This run uses the IHP SG13G2 PDK with a modified .lib file. The gates' delay, capacitance and power values were changed, so the results differ from those of the original IHP SG13G2. The other PDK files (.lef, .gds, wire RC) are unchanged.

File: src/rtl/mem_access_unit_if.sv
// Bundle of the core request channel and the word-addressed Memory channel
// used by mem_access_unit. The master side is the environment (core plus
// Memory); the slave side is the load/store unit itself.
interface mem_access_unit_if;
    // core request / completion
    logic        req_valid;
    logic        req_write;
    logic [1:0]  req_size;
    logic        req_signed;
    logic [31:0] req_addr;
    logic [31:0] req_wdata;
    logic        req_done;
    logic        req_fault;
    logic [31:0] resp_data;
    // Memory write channel
    logic [31:0] mem_in_addr;
    logic [31:0] mem_in_data;
    logic        mem_in_valid;
    logic        mem_in_ready;
    // Memory read channel
    logic [31:0] mem_out_addr;
    logic        mem_out_valid;
    logic        mem_out_ready;
    logic [31:0] mem_out_data;
    logic        mem_addr_error;

    modport master (
        output req_valid, req_write, req_size, req_signed, req_addr, req_wdata,
        input  req_done, req_fault, resp_data,
        input  mem_in_addr, mem_in_data, mem_in_valid,
        output mem_in_ready,
        input  mem_out_addr, mem_out_valid,
        output mem_out_ready, mem_out_data, mem_addr_error
    );

    modport slave (
        input  req_valid, req_write, req_size, req_signed, req_addr, req_wdata,
        output req_done, req_fault, resp_data,
        output mem_in_addr, mem_in_data, mem_in_valid,
        input  mem_in_ready,
        output mem_out_addr, mem_out_valid,
        input  mem_out_ready, mem_out_data, mem_addr_error
    );
endinterface

File: src/rtl/mem_access_unit.sv
// Load/store front end for a word-addressed Memory. Checks alignment, turns
// byte/half/word accesses into Memory reads and writes (sub-word stores are
// read-modify-write), extracts and extends load data, and reports a single
// completion pulse with a fault flag.
module mem_access_unit (
    input  logic             clk,
    input  logic             reset,
    mem_access_unit_if.slave bus
);

    typedef enum logic [2:0] {
        IDLE  = 3'd0,
        READ  = 3'd1,
        WRITE = 3'd2,
        DONE  = 3'd3,
        FAULT = 3'd4
    } state_t;

    state_t      state_r;
    logic [31:0] addr_r;
    logic [31:0] wdata_r;
    logic [1:0]  size_r;
    logic        signed_r;
    logic        write_r;
    logic [31:0] write_word_r;
    logic [31:0] resp_data_r;
    logic        req_done_r;
    logic        req_fault_r;
    logic        mem_in_valid_r;
    logic        mem_out_valid_r;
    logic        misaligned_s;

    // Extract the addressed little-endian lane and extend it to 32 bits.
    function automatic logic [31:0] load_extract(
        input logic [31:0] word,
        input logic [1:0]  off,
        input logic [1:0]  size,
        input logic        sgn
    );
        logic [31:0] shifted;
        logic [31:0] result;
        shifted = word >> {off, 3'b000};
        case (size)
            2'd0:    result = {{24{sgn & shifted[7]}}, shifted[7:0]};
            2'd1:    result = {{16{sgn & shifted[15]}}, shifted[15:0]};
            default: result = word;
        endcase
        return result;
    endfunction

    // Replace only the addressed lane of the read word with the store data.
    function automatic logic [31:0] store_merge(
        input logic [31:0] word,
        input logic [1:0]  off,
        input logic [1:0]  size,
        input logic [31:0] data
    );
        logic [31:0] mask;
        logic [31:0] ins;
        case (size)
            2'd0:    mask = 32'h0000_00ff << {off, 3'b000};
            2'd1:    mask = 32'h0000_ffff << {off, 3'b000};
            default: mask = 32'hffff_ffff;
        endcase
        ins = (data << {off, 3'b000}) & mask;
        return (word & ~mask) | ins;
    endfunction

    // Alignment / legal-size check of the incoming request.
    always_comb begin
        misaligned_s = 1'b0;
        case (bus.req_size)
            2'd0:    misaligned_s = 1'b0;
            2'd1:    misaligned_s = bus.req_addr[0];
            2'd2:    misaligned_s = (bus.req_addr[1:0] != 2'b00);
            default: misaligned_s = 1'b1;
        endcase
    end

    // Access sequencer: state plus every registered output moves in lockstep,
    // so Memory valids are a pure function of the current state.
    always_ff @(posedge clk) begin
        if (reset) begin
            state_r         <= IDLE;
            addr_r          <= 32'd0;
            wdata_r         <= 32'd0;
            size_r          <= 2'd0;
            signed_r        <= 1'b0;
            write_r         <= 1'b0;
            write_word_r    <= 32'd0;
            resp_data_r     <= 32'd0;
            req_done_r      <= 1'b0;
            req_fault_r     <= 1'b0;
            mem_in_valid_r  <= 1'b0;
            mem_out_valid_r <= 1'b0;
        end else begin
            case (state_r)
                IDLE: begin
                    req_done_r      <= 1'b0;
                    req_fault_r     <= 1'b0;
                    resp_data_r     <= 32'd0;
                    mem_in_valid_r  <= 1'b0;
                    mem_out_valid_r <= 1'b0;
                    if (bus.req_valid) begin
                        addr_r   <= bus.req_addr;
                        wdata_r  <= bus.req_wdata;
                        size_r   <= bus.req_size;
                        signed_r <= bus.req_signed;
                        write_r  <= bus.req_write;
                        if (misaligned_s) begin
                            state_r     <= FAULT;
                            req_done_r  <= 1'b1;
                            req_fault_r <= 1'b1;
                        end else if (!bus.req_write || (bus.req_size != 2'd2)) begin
                            state_r         <= READ;
                            mem_out_valid_r <= 1'b1;
                        end else begin
                            state_r        <= WRITE;
                            mem_in_valid_r <= 1'b1;
                            write_word_r   <= bus.req_wdata;
                        end
                    end
                end
                READ: begin
                    if (bus.mem_out_ready) begin
                        mem_out_valid_r <= 1'b0;
                        if (bus.mem_addr_error) begin
                            state_r     <= FAULT;
                            req_done_r  <= 1'b1;
                            req_fault_r <= 1'b1;
                            resp_data_r <= 32'd0;
                        end else if (!write_r) begin
                            state_r     <= DONE;
                            req_done_r  <= 1'b1;
                            resp_data_r <= load_extract(bus.mem_out_data, addr_r[1:0],
                                                        size_r, signed_r);
                        end else begin
                            state_r        <= WRITE;
                            mem_in_valid_r <= 1'b1;
                            write_word_r   <= store_merge(bus.mem_out_data, addr_r[1:0],
                                                          size_r, wdata_r);
                        end
                    end
                end
                WRITE: begin
                    if (bus.mem_in_ready) begin
                        mem_in_valid_r <= 1'b0;
                        req_done_r     <= 1'b1;
                        resp_data_r    <= 32'd0;
                        if (bus.mem_addr_error) begin
                            state_r     <= FAULT;
                            req_fault_r <= 1'b1;
                        end else begin
                            state_r <= DONE;
                        end
                    end
                end
                DONE, FAULT: begin
                    // One-cycle completion; the next request is only looked at
                    // from IDLE, so the still-held req_valid is not re-issued.
                    state_r     <= IDLE;
                    req_done_r  <= 1'b0;
                    req_fault_r <= 1'b0;
                    resp_data_r <= 32'd0;
                end
                default: begin
                    state_r         <= IDLE;
                    req_done_r      <= 1'b0;
                    req_fault_r     <= 1'b0;
                    resp_data_r     <= 32'd0;
                    mem_in_valid_r  <= 1'b0;
                    mem_out_valid_r <= 1'b0;
                end
            endcase
        end
    end

    assign bus.req_done      = req_done_r;
    assign bus.req_fault     = req_fault_r;
    assign bus.resp_data     = resp_data_r;
    assign bus.mem_out_valid = mem_out_valid_r;
    assign bus.mem_out_addr  = {addr_r[31:2], 2'b00};
    assign bus.mem_in_valid  = mem_in_valid_r;
    assign bus.mem_in_addr   = {addr_r[31:2], 2'b00};
    assign bus.mem_in_data   = write_word_r;

endmodule

File: src/flat_wrapper.sv
// flat-port wrapper written by rule: the top's interface ports become plain ports
module mem_access_unit_flat 
  (clk, reset, bus_req_valid, bus_req_write, bus_req_size, bus_req_signed, bus_req_addr, bus_req_wdata, bus_req_done, bus_req_fault, bus_resp_data, bus_mem_in_addr, bus_mem_in_data, bus_mem_in_valid, bus_mem_in_ready, bus_mem_out_addr, bus_mem_out_valid, bus_mem_out_ready, bus_mem_out_data, bus_mem_addr_error);
  mem_access_unit_if bus_i ();
  input  logic clk;
  input  logic reset;
  input wire logic [$bits(bus_i.req_valid)-1:0] bus_req_valid;
  input wire logic [$bits(bus_i.req_write)-1:0] bus_req_write;
  input wire logic [$bits(bus_i.req_size)-1:0] bus_req_size;
  input wire logic [$bits(bus_i.req_signed)-1:0] bus_req_signed;
  input wire logic [$bits(bus_i.req_addr)-1:0] bus_req_addr;
  input wire logic [$bits(bus_i.req_wdata)-1:0] bus_req_wdata;
  output wire logic [$bits(bus_i.req_done)-1:0] bus_req_done;
  output wire logic [$bits(bus_i.req_fault)-1:0] bus_req_fault;
  output wire logic [$bits(bus_i.resp_data)-1:0] bus_resp_data;
  output wire logic [$bits(bus_i.mem_in_addr)-1:0] bus_mem_in_addr;
  output wire logic [$bits(bus_i.mem_in_data)-1:0] bus_mem_in_data;
  output wire logic [$bits(bus_i.mem_in_valid)-1:0] bus_mem_in_valid;
  input wire logic [$bits(bus_i.mem_in_ready)-1:0] bus_mem_in_ready;
  output wire logic [$bits(bus_i.mem_out_addr)-1:0] bus_mem_out_addr;
  output wire logic [$bits(bus_i.mem_out_valid)-1:0] bus_mem_out_valid;
  input wire logic [$bits(bus_i.mem_out_ready)-1:0] bus_mem_out_ready;
  input wire logic [$bits(bus_i.mem_out_data)-1:0] bus_mem_out_data;
  input wire logic [$bits(bus_i.mem_addr_error)-1:0] bus_mem_addr_error;
  assign bus_i.req_valid = bus_req_valid;
  assign bus_i.req_write = bus_req_write;
  assign bus_i.req_size = bus_req_size;
  assign bus_i.req_signed = bus_req_signed;
  assign bus_i.req_addr = bus_req_addr;
  assign bus_i.req_wdata = bus_req_wdata;
  assign bus_req_done = bus_i.req_done;
  assign bus_req_fault = bus_i.req_fault;
  assign bus_resp_data = bus_i.resp_data;
  assign bus_mem_in_addr = bus_i.mem_in_addr;
  assign bus_mem_in_data = bus_i.mem_in_data;
  assign bus_mem_in_valid = bus_i.mem_in_valid;
  assign bus_i.mem_in_ready = bus_mem_in_ready;
  assign bus_mem_out_addr = bus_i.mem_out_addr;
  assign bus_mem_out_valid = bus_i.mem_out_valid;
  assign bus_i.mem_out_ready = bus_mem_out_ready;
  assign bus_i.mem_out_data = bus_mem_out_data;
  assign bus_i.mem_addr_error = bus_mem_addr_error;
  mem_access_unit u_core (.clk(clk), .reset(reset), .bus(bus_i));
endmodule
File: config.mk
export PLATFORM = ihp-sg13g2
export DESIGN_NAME = mem_access_unit_flat
export DESIGN_NICKNAME = d
export VERILOG_FILES = /design/src/rtl/mem_access_unit_if.sv /design/src/rtl/mem_access_unit.sv /design/src/flat_wrapper.sv
export SDC_FILE = /design/constraint.sdc
export NUM_CORES = 1
export LEC_CHECK = 0
export ABC_AREA = 1
export ABC_CLOCK_PERIOD_IN_PS = 1900
export BUFFER_PORTS_ARGS = -buffer_cell sg13g2_buf_2
export CORE_ASPECT_RATIO = 1.25
export CORE_MARGIN = 22
export CORE_UTILIZATION = 55
export CTS_CLUSTER_SIZE = 7
export DETAILED_ROUTE_END_ITERATION = 8
export LIB_FILES = /design/modified/sg13g2_stdcell_typ_1p20V_25C.lib
export PLACE_DENSITY_LB_ADDON = 0.3
export SYNTH_ARGS = -nofsm -noshare
export SYNTH_HDL_FRONTEND = slang
export SYNTH_SLANG_ARGS = --single-unit
File: constraint.sdc
create_clock -name clk -period 1.9 [get_ports clk]
set_input_delay 0.38 -clock clk [delete_from_list [all_inputs] [get_ports clk]]
set_output_delay 0.38 -clock clk [all_outputs]
set_load 0.01 [all_outputs]
File: ihp-sg13g2_excerpts/config.mk
# Excerpt of ihp-sg13g2/config.mk
# A value set with ?= is a default, which the design's own settings replace.
export DONT_USE_CELLS += \
sg13g2_lgcp_1 \
sg13g2_sighold \
sg13g2_slgcp_1 \
sg13g2_dfrbp_2
export IO_PLACER_V ?= Metal2
export IO_PLACER_H ?= Metal3
export CORE_MARGIN ?= 17.5
export PLACE_DENSITY ?= 0.65
export MIN_ROUTING_LAYER    ?= Metal2
export MAX_ROUTING_LAYER    ?= Metal5
File: ihp-sg13g2_excerpts/tech.lef
# Excerpt of ihp-sg13g2/lef/sg13g2_tech.lef
LAYER Metal2
  TYPE ROUTING ;
  DIRECTION VERTICAL ;
  PITCH 0.48 ;
  WIDTH 0.20 ;
END Metal2
LAYER Metal3
  TYPE ROUTING ;
  DIRECTION HORIZONTAL ;
  PITCH 0.42 ;
  WIDTH 0.20 ;
END Metal3
LAYER Metal4
  TYPE ROUTING ;
  DIRECTION VERTICAL ;
  PITCH 0.48 ;
  WIDTH 0.20 ;
END Metal4
LAYER Metal5
  TYPE ROUTING ;
  DIRECTION HORIZONTAL ;
  PITCH 0.42 ;
  WIDTH 0.20 ;
END Metal5
# Excerpt of ihp-sg13g2/lef/sg13g2_stdcell.lef
SITE CoreSite
  CLASS CORE ;
  SIZE 0.48 BY 3.78 ;
END CoreSite
File: ihp-sg13g2_excerpts/setRC.tcl
# Excerpt of ihp-sg13g2/setRC.tcl
# Resistance in kohm and capacitance in pF, per um of wire. Final timing uses extracted values instead.
set_layer_rc -layer Metal2 -resistance 2.53519E-03 -capacitance 1.69121E-04
set_layer_rc -layer Metal3 -resistance 1.54329E-03 -capacitance 1.82832E-04
set_layer_rc -layer Metal4 -resistance 6.31424E-04 -capacitance 1.66454E-04
set_layer_rc -layer Metal5 -resistance 6.84051E-04 -capacitance 8.57431E-05
set_wire_rc -signal -resistance 2.07259E-03 -capacitance 1.73072E-04
set_wire_rc -clock -resistance 2.48603E-03 -capacitance 1.44812E-04
File: ihp-sg13g2_excerpts/modified/cells.lib
/* Modified .lib (not the original IHP SG13G2 values) */
/* Excerpt of the modified library that the flow read. It holds, for a selection of cell families,
   the type with the most total area after synthesis (run 1). Some cells of the worst setup path
   after layout (run 1) are included. Some of that path's arcs have their delay table, with only the
   index points near the path's slews and loads. Further tables are examples, with their first few
   index points only. Everything else is left out. */
/* /design/modified/sg13g2_stdcell_typ_1p20V_25C.lib (modified) */
library (sg13g2_stdcell_typ_1p20V_25C) {
  delay_model : table_lookup;
  capacitive_load_unit (1,pf);
  leakage_power_unit : "1pW";
  time_unit : "1ns";
  voltage_unit : "1V";
  nom_voltage : 1.2;
  power_lut_template (POWER_7x7ds1) {
    variable_1 : input_transition_time;
    variable_2 : total_output_net_capacitance;
  }
  lu_table_template (TIMING_DELAY_7x7ds1) {
    variable_1 : input_net_transition;
    variable_2 : total_output_net_capacitance;
  }
  power_lut_template (passive_POWER_7x1ds1) {
    variable_1 : input_transition_time;
  }
  cell (sg13g2_a21oi_1) {
    area : 9.072;
    cell_leakage_power : 82.4234;
    pin (Y) {
      direction : "output";
      function : "!((A1*A2)+B1)";
      max_capacitance : 0.3;
      timing () {
        related_pin : "A1";
        timing_sense : negative_unate;
        timing_type : combinational;
        cell_rise (TIMING_DELAY_7x7ds1) {
          index_1 ("0.0186, 0.0966, 0.174");
          index_2 ("0.001, 0.0234, 0.039");
          values ( \
            "0.0680198, 0.259119, 0.389667", \
            "0.105339, 0.306185, 0.437348", \
            "0.125768, 0.345755, 0.478587" \
          );
        }
      }
      internal_power () {
        related_pin : "B1";
        rise_power (POWER_7x7ds1) {
          index_1 ("0.0186, 0.0966, 0.174");
          index_2 ("0.001, 0.0234");
          values ( \
            "0.00246935, 0.00296204", \
            "0.0024039, 0.00268801", \
            "0.00257347, 0.00260372" \
          );
        }
      }
    }
    pin (A1) {
      direction : "input";
      capacitance : 0.00322489;
      rise_capacitance : 0.00319493;
      fall_capacitance : 0.00325485;
    }
    pin (A2) {
      direction : "input";
      capacitance : 0.00326295;
      rise_capacitance : 0.00331253;
      fall_capacitance : 0.00321338;
    }
    pin (B1) {
      direction : "input";
      capacitance : 0.00307977;
      rise_capacitance : 0.00315522;
      fall_capacitance : 0.00300434;
    }
  }
  cell (sg13g2_and2_1) {
    area : 9.072;
    cell_leakage_power : 92.1987;
    pin (X) {
      direction : "output";
      function : "(A*B)";
      max_capacitance : 0.3;
      timing () {
        related_pin : "A";
        timing_sense : positive_unate;
        timing_type : combinational;
        cell_rise (TIMING_DELAY_7x7ds1) {
          index_1 ("0.0186, 0.0966");
          index_2 ("0.001, 0.0234");
          values ( \
            "0.0656345, 0.133731", \
            "0.0975023, 0.166563" \
          );
        }
      }
    }
    pin (A) {
      direction : "input";
      capacitance : 0.00330533;
      rise_capacitance : 0.00330768;
      fall_capacitance : 0.00330296;
    }
    pin (B) {
      direction : "input";
      capacitance : 0.00329696;
      rise_capacitance : 0.00336635;
      fall_capacitance : 0.00322756;
    }
  }
  cell (sg13g2_buf_1) {
    area : 7.2576;
    cell_leakage_power : 61.7775;
    pin (X) {
      direction : "output";
      function : "A";
      max_capacitance : 0.3;
    }
    pin (A) {
      direction : "input";
      capacitance : 0.00289714;
      rise_capacitance : 0.00293469;
      fall_capacitance : 0.00285958;
    }
  }
  cell (sg13g2_buf_16) {
    area : 45.36;
    pin (X) {
      direction : "output";
      function : "A";
      max_capacitance : 4.8;
      timing () {
        related_pin : "A";
        timing_sense : positive_unate;
        timing_type : combinational;
        cell_fall (TIMING_DELAY_7x7ds1) {
          index_1 ("0.0186, 0.0966");
          index_2 ("0.001, 0.3744");
          values ( \
            "0.0770099, 0.158063", \
            "0.122192, 0.204823" \
          );
        }
      }
    }
    pin (A) {
      direction : "input";
      capacitance : 0.0218239;
      rise_capacitance : 0.0221898;
      fall_capacitance : 0.0214579;
    }
  }
  cell (sg13g2_dfrbpq_1) {
    area : 48.9888;
    cell_leakage_power : 250.153;
    pin (Q) {
      direction : "output";
      function : "IQ";
      max_capacitance : 0.3;
    }
    pin (CLK) {
      direction : "input";
      capacitance : 0.00384986;
      rise_capacitance : 0.0041274;
      fall_capacitance : 0.00352605;
      internal_power () {
        rise_power (passive_POWER_7x1ds1) {
          index_1 ("0.0186, 0.0966");
          values ( \
            "0.00983165, 0.00948784" \
          );
        }
      }
    }
    pin (D) {
      direction : "input";
      capacitance : 0.00197327;
      rise_capacitance : 0.00195925;
      fall_capacitance : 0.00198731;
    }
    pin (RESET_B) {
      direction : "input";
      capacitance : 0.00707046;
      rise_capacitance : 0.00708426;
      fall_capacitance : 0.00705895;
    }
    ff (IQ,IQN) {
      clear : "RESET_B'";
      clocked_on : "CLK";
      next_state : "D";
    }
  }
  cell (sg13g2_dfrbpq_2) {
    area : 50.8032;
    pin (Q) {
      direction : "output";
      function : "IQ";
      max_capacitance : 0.6;
      timing () {
        related_pin : "CLK";
        timing_sense : non_unate;
        timing_type : rising_edge;
        cell_rise (TIMING_DELAY_7x7ds1) {
          index_1 ("0.0186, 0.0966, 0.174");
          index_2 ("0.001, 0.0468");
          values ( \
            "0.159105, 0.227283", \
            "0.194777, 0.262946", \
            "0.219179, 0.287333" \
          );
        }
      }
    }
    pin (CLK) {
      direction : "input";
      capacitance : 0.00386289;
      rise_capacitance : 0.00414091;
      fall_capacitance : 0.00353854;
    }
    pin (D) {
      direction : "input";
      capacitance : 0.00197836;
      rise_capacitance : 0.00196453;
      fall_capacitance : 0.0019922;
    }
    pin (RESET_B) {
      direction : "input";
      capacitance : 0.0071317;
      rise_capacitance : 0.0071461;
      fall_capacitance : 0.00711971;
    }
    ff (IQ,IQN) {
      clear : "RESET_B'";
      clocked_on : "CLK";
      next_state : "D";
    }
  }
  cell (sg13g2_inv_1) {
    area : 5.4432;
    cell_leakage_power : 32.1316;
    pin (Y) {
      direction : "output";
      function : "!(A)";
      max_capacitance : 0.3;
    }
    pin (A) {
      direction : "input";
      capacitance : 0.00369901;
      rise_capacitance : 0.00376577;
      fall_capacitance : 0.00363227;
    }
  }
  cell (sg13g2_inv_4) {
    area : 10.8864;
    pin (Y) {
      direction : "output";
      function : "!(A)";
      max_capacitance : 1.2;
      timing () {
        related_pin : "A";
        timing_sense : negative_unate;
        timing_type : combinational;
        cell_fall (TIMING_DELAY_7x7ds1) {
          index_1 ("0.0966, 0.174, 0.3294, 0.6408");
          index_2 ("0.001, 0.0936");
          values ( \
            "0.0323001, 0.118854", \
            "0.0403332, 0.153143", \
            "0.0503533, 0.20448", \
            "0.063924, 0.280137" \
          );
        }
      }
    }
    pin (A) {
      direction : "input";
      capacitance : 0.0144752;
      rise_capacitance : 0.0147348;
      fall_capacitance : 0.0142155;
    }
  }
  cell (sg13g2_nand2_1) {
    area : 7.2576;
    cell_leakage_power : 30.8733;
    pin (Y) {
      direction : "output";
      function : "!(A*B)";
      max_capacitance : 0.3;
      timing () {
        related_pin : "A";
        timing_sense : negative_unate;
        timing_type : combinational;
        cell_rise (TIMING_DELAY_7x7ds1) {
          index_1 ("0.0186, 0.0966, 0.174");
          index_2 ("0.001, 0.0234");
          values ( \
            "0.0343042, 0.131159", \
            "0.0659955, 0.195565", \
            "0.0818107, 0.246595" \
          );
        }
      }
    }
    pin (A) {
      direction : "input";
      capacitance : 0.00392486;
      rise_capacitance : 0.00398159;
      fall_capacitance : 0.00386814;
    }
    pin (B) {
      direction : "input";
      capacitance : 0.00405024;
      rise_capacitance : 0.0042106;
      fall_capacitance : 0.00388987;
    }
  }
  cell (sg13g2_nor2_1) {
    area : 7.2576;
    cell_leakage_power : 50.5833;
    pin (Y) {
      direction : "output";
      function : "!(A+B)";
      max_capacitance : 0.3;
      internal_power () {
        related_pin : "B";
        rise_power (POWER_7x7ds1) {
          index_1 ("0.0186, 0.0966, 0.174");
          index_2 ("0.001, 0.0234, 0.039");
          values ( \
            "0.00176056, 0.00208986, 0.00209184", \
            "0.00169482, 0.00189022, 0.00191822", \
            "0.00181627, 0.00187279, 0.0018878" \
          );
        }
      }
    }
    pin (A) {
      direction : "input";
      capacitance : 0.00328393;
      rise_capacitance : 0.00325315;
      fall_capacitance : 0.00331471;
    }
    pin (B) {
      direction : "input";
      capacitance : 0.00315258;
      rise_capacitance : 0.00323219;
      fall_capacitance : 0.00307297;
    }
  }
  cell (sg13g2_nor2b_1) {
    area : 9.072;
    pin (Y) {
      direction : "output";
      function : "!(A+!B_N)";
      max_capacitance : 0.3;
      timing () {
        related_pin : "A";
        timing_sense : negative_unate;
        timing_type : combinational;
        cell_fall (TIMING_DELAY_7x7ds1) {
          index_1 ("0.0966, 0.174");
          index_2 ("0.001, 0.0234");
          values ( \
            "0.0585877, 0.162912", \
            "0.0740946, 0.209644" \
          );
        }
      }
    }
    pin (A) {
      direction : "input";
      capacitance : 0.00315736;
      rise_capacitance : 0.00323717;
      fall_capacitance : 0.00307755;
    }
    pin (B_N) {
      direction : "input";
      capacitance : 0.0024472;
      rise_capacitance : 0.00247982;
      fall_capacitance : 0.0024146;
    }
  }
  cell (sg13g2_nor3_2) {
    area : 16.3296;
    pin (Y) {
      direction : "output";
      function : "!(A+B+C)";
      max_capacitance : 0.6;
      timing () {
        related_pin : "C";
        timing_sense : negative_unate;
        timing_type : combinational;
        cell_rise (TIMING_DELAY_7x7ds1) {
          index_1 ("0.0186, 0.0966, 0.174");
          index_2 ("0.001, 0.0468");
          values ( \
            "0.0629651, 0.344795", \
            "0.0945573, 0.384661", \
            "0.113956, 0.426289" \
          );
        }
      }
    }
    pin (A) {
      direction : "input";
      capacitance : 0.00622047;
      rise_capacitance : 0.00614942;
      fall_capacitance : 0.00629151;
    }
    pin (B) {
      direction : "input";
      capacitance : 0.00621194;
      rise_capacitance : 0.00621016;
      fall_capacitance : 0.00621372;
    }
    pin (C) {
      direction : "input";
      capacitance : 0.0060176;
      rise_capacitance : 0.0062026;
      fall_capacitance : 0.00583258;
    }
  }
  cell (sg13g2_o21ai_1) {
    area : 9.072;
    cell_leakage_power : 60.7872;
    pin (Y) {
      direction : "output";
      function : "!((A1+A2)*B1)";
      max_capacitance : 0.3;
      timing () {
        related_pin : "A2";
        timing_sense : negative_unate;
        timing_type : combinational;
        cell_rise (TIMING_DELAY_7x7ds1) {
          index_1 ("0.0186, 0.0966");
          index_2 ("0.001, 0.0234, 0.039");
          values ( \
            "0.0906499, 0.335364, 0.501791", \
            "0.136241, 0.390588, 0.55756" \
          );
        }
      }
    }
    pin (A1) {
      direction : "input";
      capacitance : 0.00438302;
      rise_capacitance : 0.00450343;
      fall_capacitance : 0.0042626;
    }
    pin (A2) {
      direction : "input";
      capacitance : 0.00434278;
      rise_capacitance : 0.0045858;
      fall_capacitance : 0.00409976;
    }
    pin (B1) {
      direction : "input";
      capacitance : 0.00417252;
      rise_capacitance : 0.00428951;
      fall_capacitance : 0.00405553;
    }
  }
  cell (sg13g2_or2_1) {
    area : 9.072;
    cell_leakage_power : 41.3622;
    pin (X) {
      direction : "output";
      function : "(A+B)";
      max_capacitance : 0.3;
      timing () {
        related_pin : "A";
        timing_sense : positive_unate;
        timing_type : combinational;
        cell_rise (TIMING_DELAY_7x7ds1) {
          index_1 ("0.0186, 0.0966, 0.174");
          index_2 ("0.001, 0.0234");
          values ( \
            "0.0648217, 0.140692", \
            "0.10756, 0.184032", \
            "0.135122, 0.212594" \
          );
        }
      }
    }
    pin (A) {
      direction : "input";
      capacitance : 0.0029625;
      rise_capacitance : 0.00295116;
      fall_capacitance : 0.00297383;
    }
    pin (B) {
      direction : "input";
      capacitance : 0.00275654;
      rise_capacitance : 0.00281875;
      fall_capacitance : 0.00269432;
    }
  }
  cell (sg13g2_tiehi) {
    area : 7.2576;
    cell_leakage_power : 44.1302;
    pin (L_HI) {
      direction : "output";
      function : "1";
    }
  }
}
# results with the modified .lib
; Use of the excerpt's cells after synthesis (run 1)
[synth_cells_by_type]
columns = cell_type, count, total_area_um2
row1 = dfrbpq_1, 139, 6809.4
row2 = nor2_1, 258, 1872.5
row3 = a21oi_1, 116, 1052.4
row4 = buf_1, 109, 791.1
row5 = nand2_1, 96, 696.7
row6 = nor2b_1, 65, 589.7
row7 = inv_1, 94, 511.7
row8 = and2_1, 35, 317.5
row9 = o21ai_1, 26, 235.9
row10 = nor3_2, 4, 65.3
row11 = inv_4, 3, 32.7
row12 = or2_1, 1, 9.1
row13 = tiehi, 1, 7.3
row14 = other types (16), 224, 2272.1
row15 = all cells, 1171, 15263.2

; Cell delays on the worst setup path of the routed design (run 1)
; Extracted parasitics: loads include the wires, and delays are computed at the effective capacitance, not at the whole load.
[layout_launch]
path_type = register to register
launch_clk_at_ns = 0.5210
[layout_arcs]
columns = cell_type, arc, edge_in_out, wire_delay_in_ns, input_slew_ns, fanout, output_load_pF, arc_delay_ns, out_arrival_ns
row1 = dfrbpq_2, CLK->Q, rise->rise, 0.0000, 0.0350, 2, 0.0122, 0.1832, 0.7042
row2 = inv_2, A->Y, rise->fall, 0.0001, 0.0366, 2, 0.0116, 0.0356, 0.7399
row3 = nor3_2, C->Y, fall->rise, 0.0001, 0.0262, 3, 0.0255, 0.2171, 0.9570
row4 = inv_4, A->Y, rise->fall, 0.0003, 0.2562, 6, 0.0397, 0.1014, 1.0587
row5 = nor2_2, A->Y, fall->rise, 0.0003, 0.0776, 2, 0.0201, 0.1616, 1.2206
row6 = inv_4, A->Y, rise->fall, 0.0001, 0.1377, 2, 0.0082, 0.0443, 1.2651
row7 = o21ai_1, A2->Y, fall->rise, 0.0001, 0.0308, 2, 0.0122, 0.2204, 1.4855
row8 = buf_1, A->X, rise->rise, 0.0001, 0.2334, 1, 0.0079, 0.1656, 1.6513
row9 = nor2_2, B->Y, rise->fall, 0.0001, 0.0576, 1, 0.0132, 0.0680, 1.7193
row10 = buf_8, A->X, fall->fall, 0.0001, 0.0867, 4, 0.0525, 0.1377, 1.8572
row11 = buf_16, A->X, fall->fall, 0.0028, 0.0441, 8, 0.0301, 0.0981, 1.9581
row12 = nor2b_2, B_N->Y, fall->fall, 0.0002, 0.0272, 1, 0.0096, 0.1161, 2.0744
row13 = nor2b_1, A->Y, fall->rise, 0.0002, 0.0664, 1, 0.0058, 0.1084, 2.1830
row14 = nor2b_1, A->Y, rise->fall, 0.0000, 0.0982, 1, 0.0042, 0.0739, 2.2569
[layout_path_end]
arrival_time_ns = 2.2569
required_ns = 2.3169
setup_slack_ns = 0.0599

# results with the modified .lib
==> out/qor.csv, run 1 <==
metric,value,unit
nNetsFinal,1726,
fp.dieArea,44400,µm²
rr_endpoint,u_core.bus.resp_data[18],
num_vias,8932,
cts_buffers,49,
clockBufferDepth,3,
postLayoutCoreUtil,0.743,
multi_input_area,6790,µm²
total_power,10.4,mW
vias_per_cell,5.48,
clock-root-buffer,buf_8,
stdcell_area,20500,µm²
drv_fanout,1,
grt_max_degree,17,
endpoint_kind,flip-flop,
startpoint,u_core.state_r[0],
cts-hold-fix-buffers,0,
setup_slack,0.0599,ns
startpoint_type,flip-flop,
grt.overflow.total,0,
whs_path_depth,3,
num_tap_cells,0,
initial_core_util,0.554,
areaGrowthSynthToFinish,34.1,%
num_antenna_cells,0,
grt_pass1_wl,59.3,mm
place_inst,1558,
drive_above_1_share,0.236,
vdd_drop_max,0.0132,V
hold_viol_final,0,
worstHoldPathType,in -> reg,
max-cap-violations,0,
syn_area_per_cell,13.0,µm²
critPathArrivalTime,2.26,ns
fin_crit,1.84,ns
violations,fanout limit,
timing_worst_slew_pin_value,0.302,ns
status,"complete, but fails checks",
reg2reg_slack,0.06,ns
powerDensity,507,nW/µm²
cpMaxStageDelayCell,nor3_2,
reg2reg_depth,13,
routed_wl,40.5,mm
maxSlewViolCount,0,
rows,49,
gp_congestion,0.594,
placed_cell_area,18500,µm²
r2r-start,u_core.state_r[0],
ant_nets,0,
finalSetupTns,0,ns
drt_first_pass_iters,5,
max_stage_delay,0.22,ns
clkTransAtPathRegs,0.04,ns
cts_sinks,139,
drt_iter0_drc,597,
tritoncts,done,
fin_crit_sh,0.968,
yosysSeqAreaShare,0.446,
worstPathMaxFanout,8,
path_cells,inv_2 -> nor3_2 -> inv_4 -> nor2_2 -> inv_4 -> o21ai_1 -> buf_1 -> nor2_2 -> buf_8 -> buf_16 -> nor2b_2 -> nor2b_1 -> nor2b_1,
dp_worst_setup_slack,-0.0983,ns
die_h,230,µm
synthCells,1171,
setup_viol,0,
required,2.32,ns
core_area,27600,µm²
clock.fmax,0.543,GHz
grt_pass1_vias,8531,
fill_cells,1315,
power_leakage,382,nW
die_w,193,µm
synth_area,15300,µm²
worstSkewPairLatency,0.54,ns
path_class,reg -> reg,
clock_skew,0.0281,ns
antenna_found_initial,0,
slew-limit-headroom,0.880,
regArea,6810,µm²
remaining_drc_errors,0,
rsz0062_at_grt,yes,
wire_per_inst,24.9,µm
worst_hold_path.endpoint,u_core.wdata_r[19],
ys_warn_count,1,
grt.total_usage,0.120,
worst_hold_startpoint,bus_req_wdata[19],
h-tree-depth,5,
ys_ff_latch,139,
dp_hpwl,32.9,mm
whs,0.0975,ns
ys_types,29,
io_buffers,233,
ios,238,
stdcell_count,1629,
==> power breakdown <==
group,switching (mW),internal [mW]
Sequential,0.148,3.85
Combinational,1.07,0.780
Clock,1.32,3.22
==> cells in the mapped netlist <==
| cell | n | area share |
|---|---|---|
| nand3_1 | 15 | 0.0089 |
| a22oi_1 | 35 | 0.025 |
| tiehi | 1 | 0.00048 |
| dfrbpq_1 | 139 | 0.45 |
| nand2_2 | 2 | 0.0014 |
| buf_4 | 13 | 0.012 |
| nor2b_1 | 65 | 0.039 |
| inv_4 | 3 | 0.0021 |
| and3_1 | 3 | 0.0025 |
| tielo | 1 | 0.00048 |
| nor3_1 | 100 | 0.059 |
| buf_2 | 15 | 0.0089 |
| and2_1 | 35 | 0.021 |
| nand2b_2 | 2 | 0.0019 |
| a21oi_1 | 116 | 0.069 |
| o21ai_1 | 26 | 0.015 |
| nor2_1 | 258 | 0.12 |
| inv_2 | 4 | 0.0019 |
| nor2b_2 | 9 | 0.0075 |
| nor2_2 | 6 | 0.0043 |
| nand2_1 | 96 | 0.046 |
| nand2b_1 | 9 | 0.0053 |
| inv_1 | 94 | 0.034 |
| or2_1 | 1 | 0.00059 |
| and4_1 | 1 | 0.00095 |
| nor4_1 | 7 | 0.0050 |
| buf_8 | 2 | 0.0031 |
| buf_1 | 109 | 0.052 |
| nor3_2 | 4 | 0.0043 |
==> what timing repair did <==
item | in CTS | in global routing
setup endpoints to repair | 71 | 118
pin swaps | 5 | 9
setup buffers | 3 | 8
gates cloned | 0 | 0
gates resized for setup | 10 | 39
hold endpoints to repair | 0 | 0
==> worst max path at each step <==
stage | endpoint | depth (start not counted) | slack, ns
detailed placement | u_core.bus.resp_data[27] | 11 | -0.1
floorplan | u_core.bus.resp_data[29] | 13 | 0.22
global placement | u_core.wdata_r[24] | 9 | -0.02
CTS | u_core.bus.resp_data[27] | 11 | -0.004
global route | u_core.bus.resp_data[16] | 13 | -0.04
finish | u_core.bus.resp_data[18] | 13 | 0.06
==> state kept, by name, indices dropped and copies added (netlist names), 2 cells and up <==
| signal | count |
|---|---|
| u_core.bus.mem_in_data | 32 |
| u_core.addr_r | 32 |
| u_core.bus.resp_data | 32 |
| u_core.state_r | 3 |
| u_core.wdata_r | 32 |
| u_core.size_r | 2 |
==> routing by layer <==
layer,track usage,wire (µm)
Metal2,0.321,20700
Metal5,0,10
Metal3,0.176,17300
Metal4,0.00246,2520
==> cell usage in the layout (no fill, tap or decap), drive strengths merged, types with 3 or more instances in the layout <==
cell type / instances
and3: 3
nand2b: 11
nand3: 15
nor3: 104
tiehi: 139
nor4: 7
nand2: 98
and2: 35
a22oi: 35
a21oi: 116
nor2: 264
inv: 112
nor2b: 74
o21ai: 26
buf: 445
dfrbpq: 139
tielo: 4
==> logic make-up (layout without fill, tap and decap cells) <==
| logic type | Yosys count | in the layout | synth area share |
|---|---|---|---|
| flops | 139 | 139 | 0.446 |
| compound gates | 177 | 177 | 0.109 |
| buf+inv | 240 | 557 | 0.114 |
| other cells | 2 | 143 | 0.000951 |
| simple gates | 613 | 613 | 0.330 |
==> critical path: cells and delay by family, from the launching register on <==
kind	cells	cell delay [ns]
buffers and inverters	6	0.59
DFF	1	0.18
and+or+nand+nor	6	0.75
AOI/OAI and AO/OA	1	0.22
==> layout make-up <==
| cell class | count | share of cell area |
|---|---|---|
| Sequential cell | 139 | 0.333 |
| Timing Repair Buffer | 396 | 0.180 |
| Clock inverter | 11 | 0.00293 |
| Inverter | 101 | 0.0284 |
| Multi-Input combinational cell | 790 | 0.332 |
| Clock buffer | 49 | 0.0735 |
| Tie cell | 143 | 0.0507 |
(Power assumes the default switching activity.)
==> run 2: changes to the inputs <==
- PLACE_DENSITY_LB_ADDON: 0.3 -> 0.08
# results with the modified .lib
==> run 2 against run 1 <==
  * The run still ends with fanout limit unresolved
  * Combinational power about the same
  * Cell count decreased by 0.37%
  * Clock-buffer cell count did not move
  * Via count fell by 1.5%
  * Worst hold slack gained 0.0048 ns
  * Global-route usage fell by 0.078 points
  * Critical path type unchanged
  * Non-clock buffer count fell by 6
  * Maximum frequency is 1.3% lower
  * Clock power about the same
  * Register-to-register slack got worse by 0.03 ns
  * Utilization increased by 0.086 points
==> out/qor.csv, run 2 (synthesized netlist as in run 1, its figures left out) <==
metric,value,unit,change
status,"complete, but fails checks",,
violations,fanout limit,,
remaining_drc_errors,0,,unchanged
pwr-share-comb,0.180,,+0.002
whs,0.102,ns,+0.00480 ns
maxSlewViolCount,0,,unchanged
routed_wl,40.3,mm,-0.52%
ios,238,,unchanged
required,2.31,ns,about the same
clockBufferDepth,3,,unchanged
cpMaxStageDelayCell,o21ai_1,,
path_cells,inv_4 -> nor3_2 -> buf_8 -> inv_8 -> nor2_2 -> inv_4 -> o21ai_1 -> buf_8 -> nor2_2 -> buf_8 -> buf_8 -> nor2b_2 -> nor2b_2 -> nor2b_1,,
endpoint_kind,flip-flop,,
final_common_cell,buf_2,,
p_sw,2.55,mW,+0.65%
final_cell_mix,"257 x buf_2, 251 x nor2_1, 139 x tiehi",,
reg2reg_depth,14,,+1
dr_wl_metal4,2.50,mm,-0.91%
cts_buffers,49,,unchanged
ant_nets,0,,unchanged
dr.max_layer_used,Metal5,,
crit_cells,14,,+1
core_area,27600,µm²,unchanged
drt_iter0_drc,618,,+3.5%
drive_above_1_share,0.242,,+0.00642
rr_endpoint,u_core.bus.resp_data[24],,
clkTransAtPathRegs,0.03,ns,about the same
die_w,193,µm,unchanged
rsz0062_at_grt,yes,,
path_class,reg -> reg,,
critPathArrivalTime,2.27,ns,about the same
dp_hpwl,33.1,mm,+0.66%
max-cap-violations,0,,unchanged
die_h,230,µm,unchanged
num_vias,8800,,-1.5%
h-tree-depth,5,,unchanged
drt_first_pass_iters,5,,unchanged
antenna_found_initial,0,,unchanged
drv_fanout,1,,unchanged
rows,49,,unchanged
finalSetupTns,0,ns,unchanged
cts-hold-fix-buffers,0,,unchanged
startpoint_type,flip-flop,,
grt.overflow.total,0,,unchanged
crit_family,buffers and inverters,,
stdcell_area,20500,µm²,+0.12%
areaGrowthSynthToFinish,34.2,%,
clock-root-buffer,buf_8,,
num_tap_cells,0,,unchanged
setup_viol,0,,unchanged
clkPwrFrac,0.436,,about the same
timing_worst_slew_pin_value,0.364,ns,+0.0624 ns
tritoncts,done,,
worstPathMaxFanout,8,,unchanged
wl_metal3,17.5,mm,+1.2%
fp.dieArea,44400,µm²,unchanged
vdd_drop_max,0.0148,V,+12%
wl_metal2,20.3,mm,-2.0%
power_leakage,383,nW,+0.30%
grt.total_usage,0.120,,-0.000782
postLayoutCoreUtil,0.743,,+0.000856
p_int,7.87,mW,+0.35%
endpoint,u_core.bus.resp_data[24],,
io_buffers,233,,unchanged
cts_sinks,139,,unchanged
startpoint,u_core.state_r[0],,
grt_max_degree,17,,unchanged
worstSkewPairLatency,0.52,ns,-0.02 ns
swShare,0.245,,+0.000535
powerDensity,509,nW/µm²,+0.31%
nNetsFinal,1720,,-0.35%
cp_common_cell,buf_8,,
cp_num_buf_inv,7,,+1
clock_skew,0.0108,ns,-0.0173 ns
fin_crit_sh,0.982,,+0.0132
worstHoldPathType,in -> reg,,
pwr-share-seq,0.384,,about the same
clock.fmax,0.536,GHz,-1.3%
num_antenna_cells,0,,unchanged
total_power,10.4,mW,+0.43%
reg2reg_slack,0.03,ns,-0.03 ns
r2r-start,u_core.state_r[0],,
placed_cell_area,18600,µm²,+0.46%
grt_pass1_wl,59.1,mm,-0.32%
wire_per_inst,24.8,µm,-0.16%
gp_congestion,0.588,,-0.89%
initial_core_util,0.554,,unchanged
max_stage_delay,0.23,ns,about the same
hold_viol_final,0,,unchanged
slew-limit-headroom,0.855,,-0.0249
fin_crit,1.87,ns,+0.0251 ns
grt_pass1_vias,8588,,+0.67%
vias_per_cell,5.42,,-1.1%
-- run 2: cell count changes in the layout (fill, tap and decap cells not counted), moves of 3 or more --
| cell | before | now |
|---|---|---|
| buf_1 | 113 | 101 |
| buf_4 | 6 | 16 |
| buf_2 | 261 | 257 |
| nor3_1 | 95 | 99 |
| nor3_2 | 9 | 5 |
| a21oi_1 | 115 | 112 |
| a21oi_2 | 1 | 4 |
-- run 2: cell type report --
cell class                      instances  area, µm²
Fill cell                            1312       7070
Sequential cell                       139       6810
Multi-Input combinational cell        790       6790
Timing Repair Buffer                  390       3700
Clock buffer                           49       1500
Tie cell                              143       1040
Inverter                              101        584
Clock inverter                         11       59.9
-- run 2: layer usage --
| layer | global-route usage | vias to the layer above |
|---|---|---|
| Metal3 | 0.180 | 345 |
| Metal1 | - | 4555 |
| Metal4 | 0.00431 | 10 |
| Metal5 | 0 | - |
| Metal2 | 0.310 | 3890 |
-- run 2: power groups by stage --
stage | Clock (mW) | Sequential (mW) | Combinational [mW]
3_5_place_dp | 0 | 4.03 | 1.79
5_1_grt | 4.71 | 4.02 | 2.06
3_3_place_gp | 0 | 4.03 | 1.76
2_1_floorplan | 0 | 3.99 | 1.10
4_1_cts | 4.57 | 4.00 | 1.81
6_report | 4.55 | 4.00 | 1.88
-- run 2: worst min-delay path by stage --
| stage | from | to | slack (ns) | cells after the start |
|---|---|---|---|---|
| floorplan | u_core.wdata_r[24] | u_core.wdata_r[24] | 0.33 | 2 |
| global placement | u_core.bus.mem_in_data[5] | u_core.bus.mem_in_data[5] | 0.35 | 2 |
| detailed placement | u_core.bus.mem_out_valid | u_core.bus.mem_out_valid | 0.35 | 2 |
| CTS | bus_req_addr[2] | u_core.addr_r[2] | 0.06 | 3 |
| global route | bus_req_addr[25] | u_core.addr_r[25] | 0.07 | 3 |
| finish | bus_req_addr[4] | u_core.addr_r[4] | 0.10 | 3 |
-- run 2: through the flow --
stage	setup slack, ns	instances
finish	0.0348	1623
global route	-0.0747	1623
CTS	0.00814	1618
detailed placement	-0.0939	1557
global placement	0.000167	1557
floorplan	0.221	1312
-- run 2: repair_timing --
| action | in CTS | in global routing |
|---|---|---|
| endpoints found under the setup margin | 52 | 109 |
| resized for setup | 7 | 47 |
| pin swaps | 1 | 12 |
| setup buffers | 1 | 6 |
-- run 2: worst register-to-register path, delay by kind of cell (launching register included) --
| kind | cells | stage delay, ns |
|---|---|---|
| buf+inv | 7 | 0.70 |
| compound gates | 1 | 0.23 |
| simple gates | 6 | 0.62 |
| flops | 1 | 0.19 |
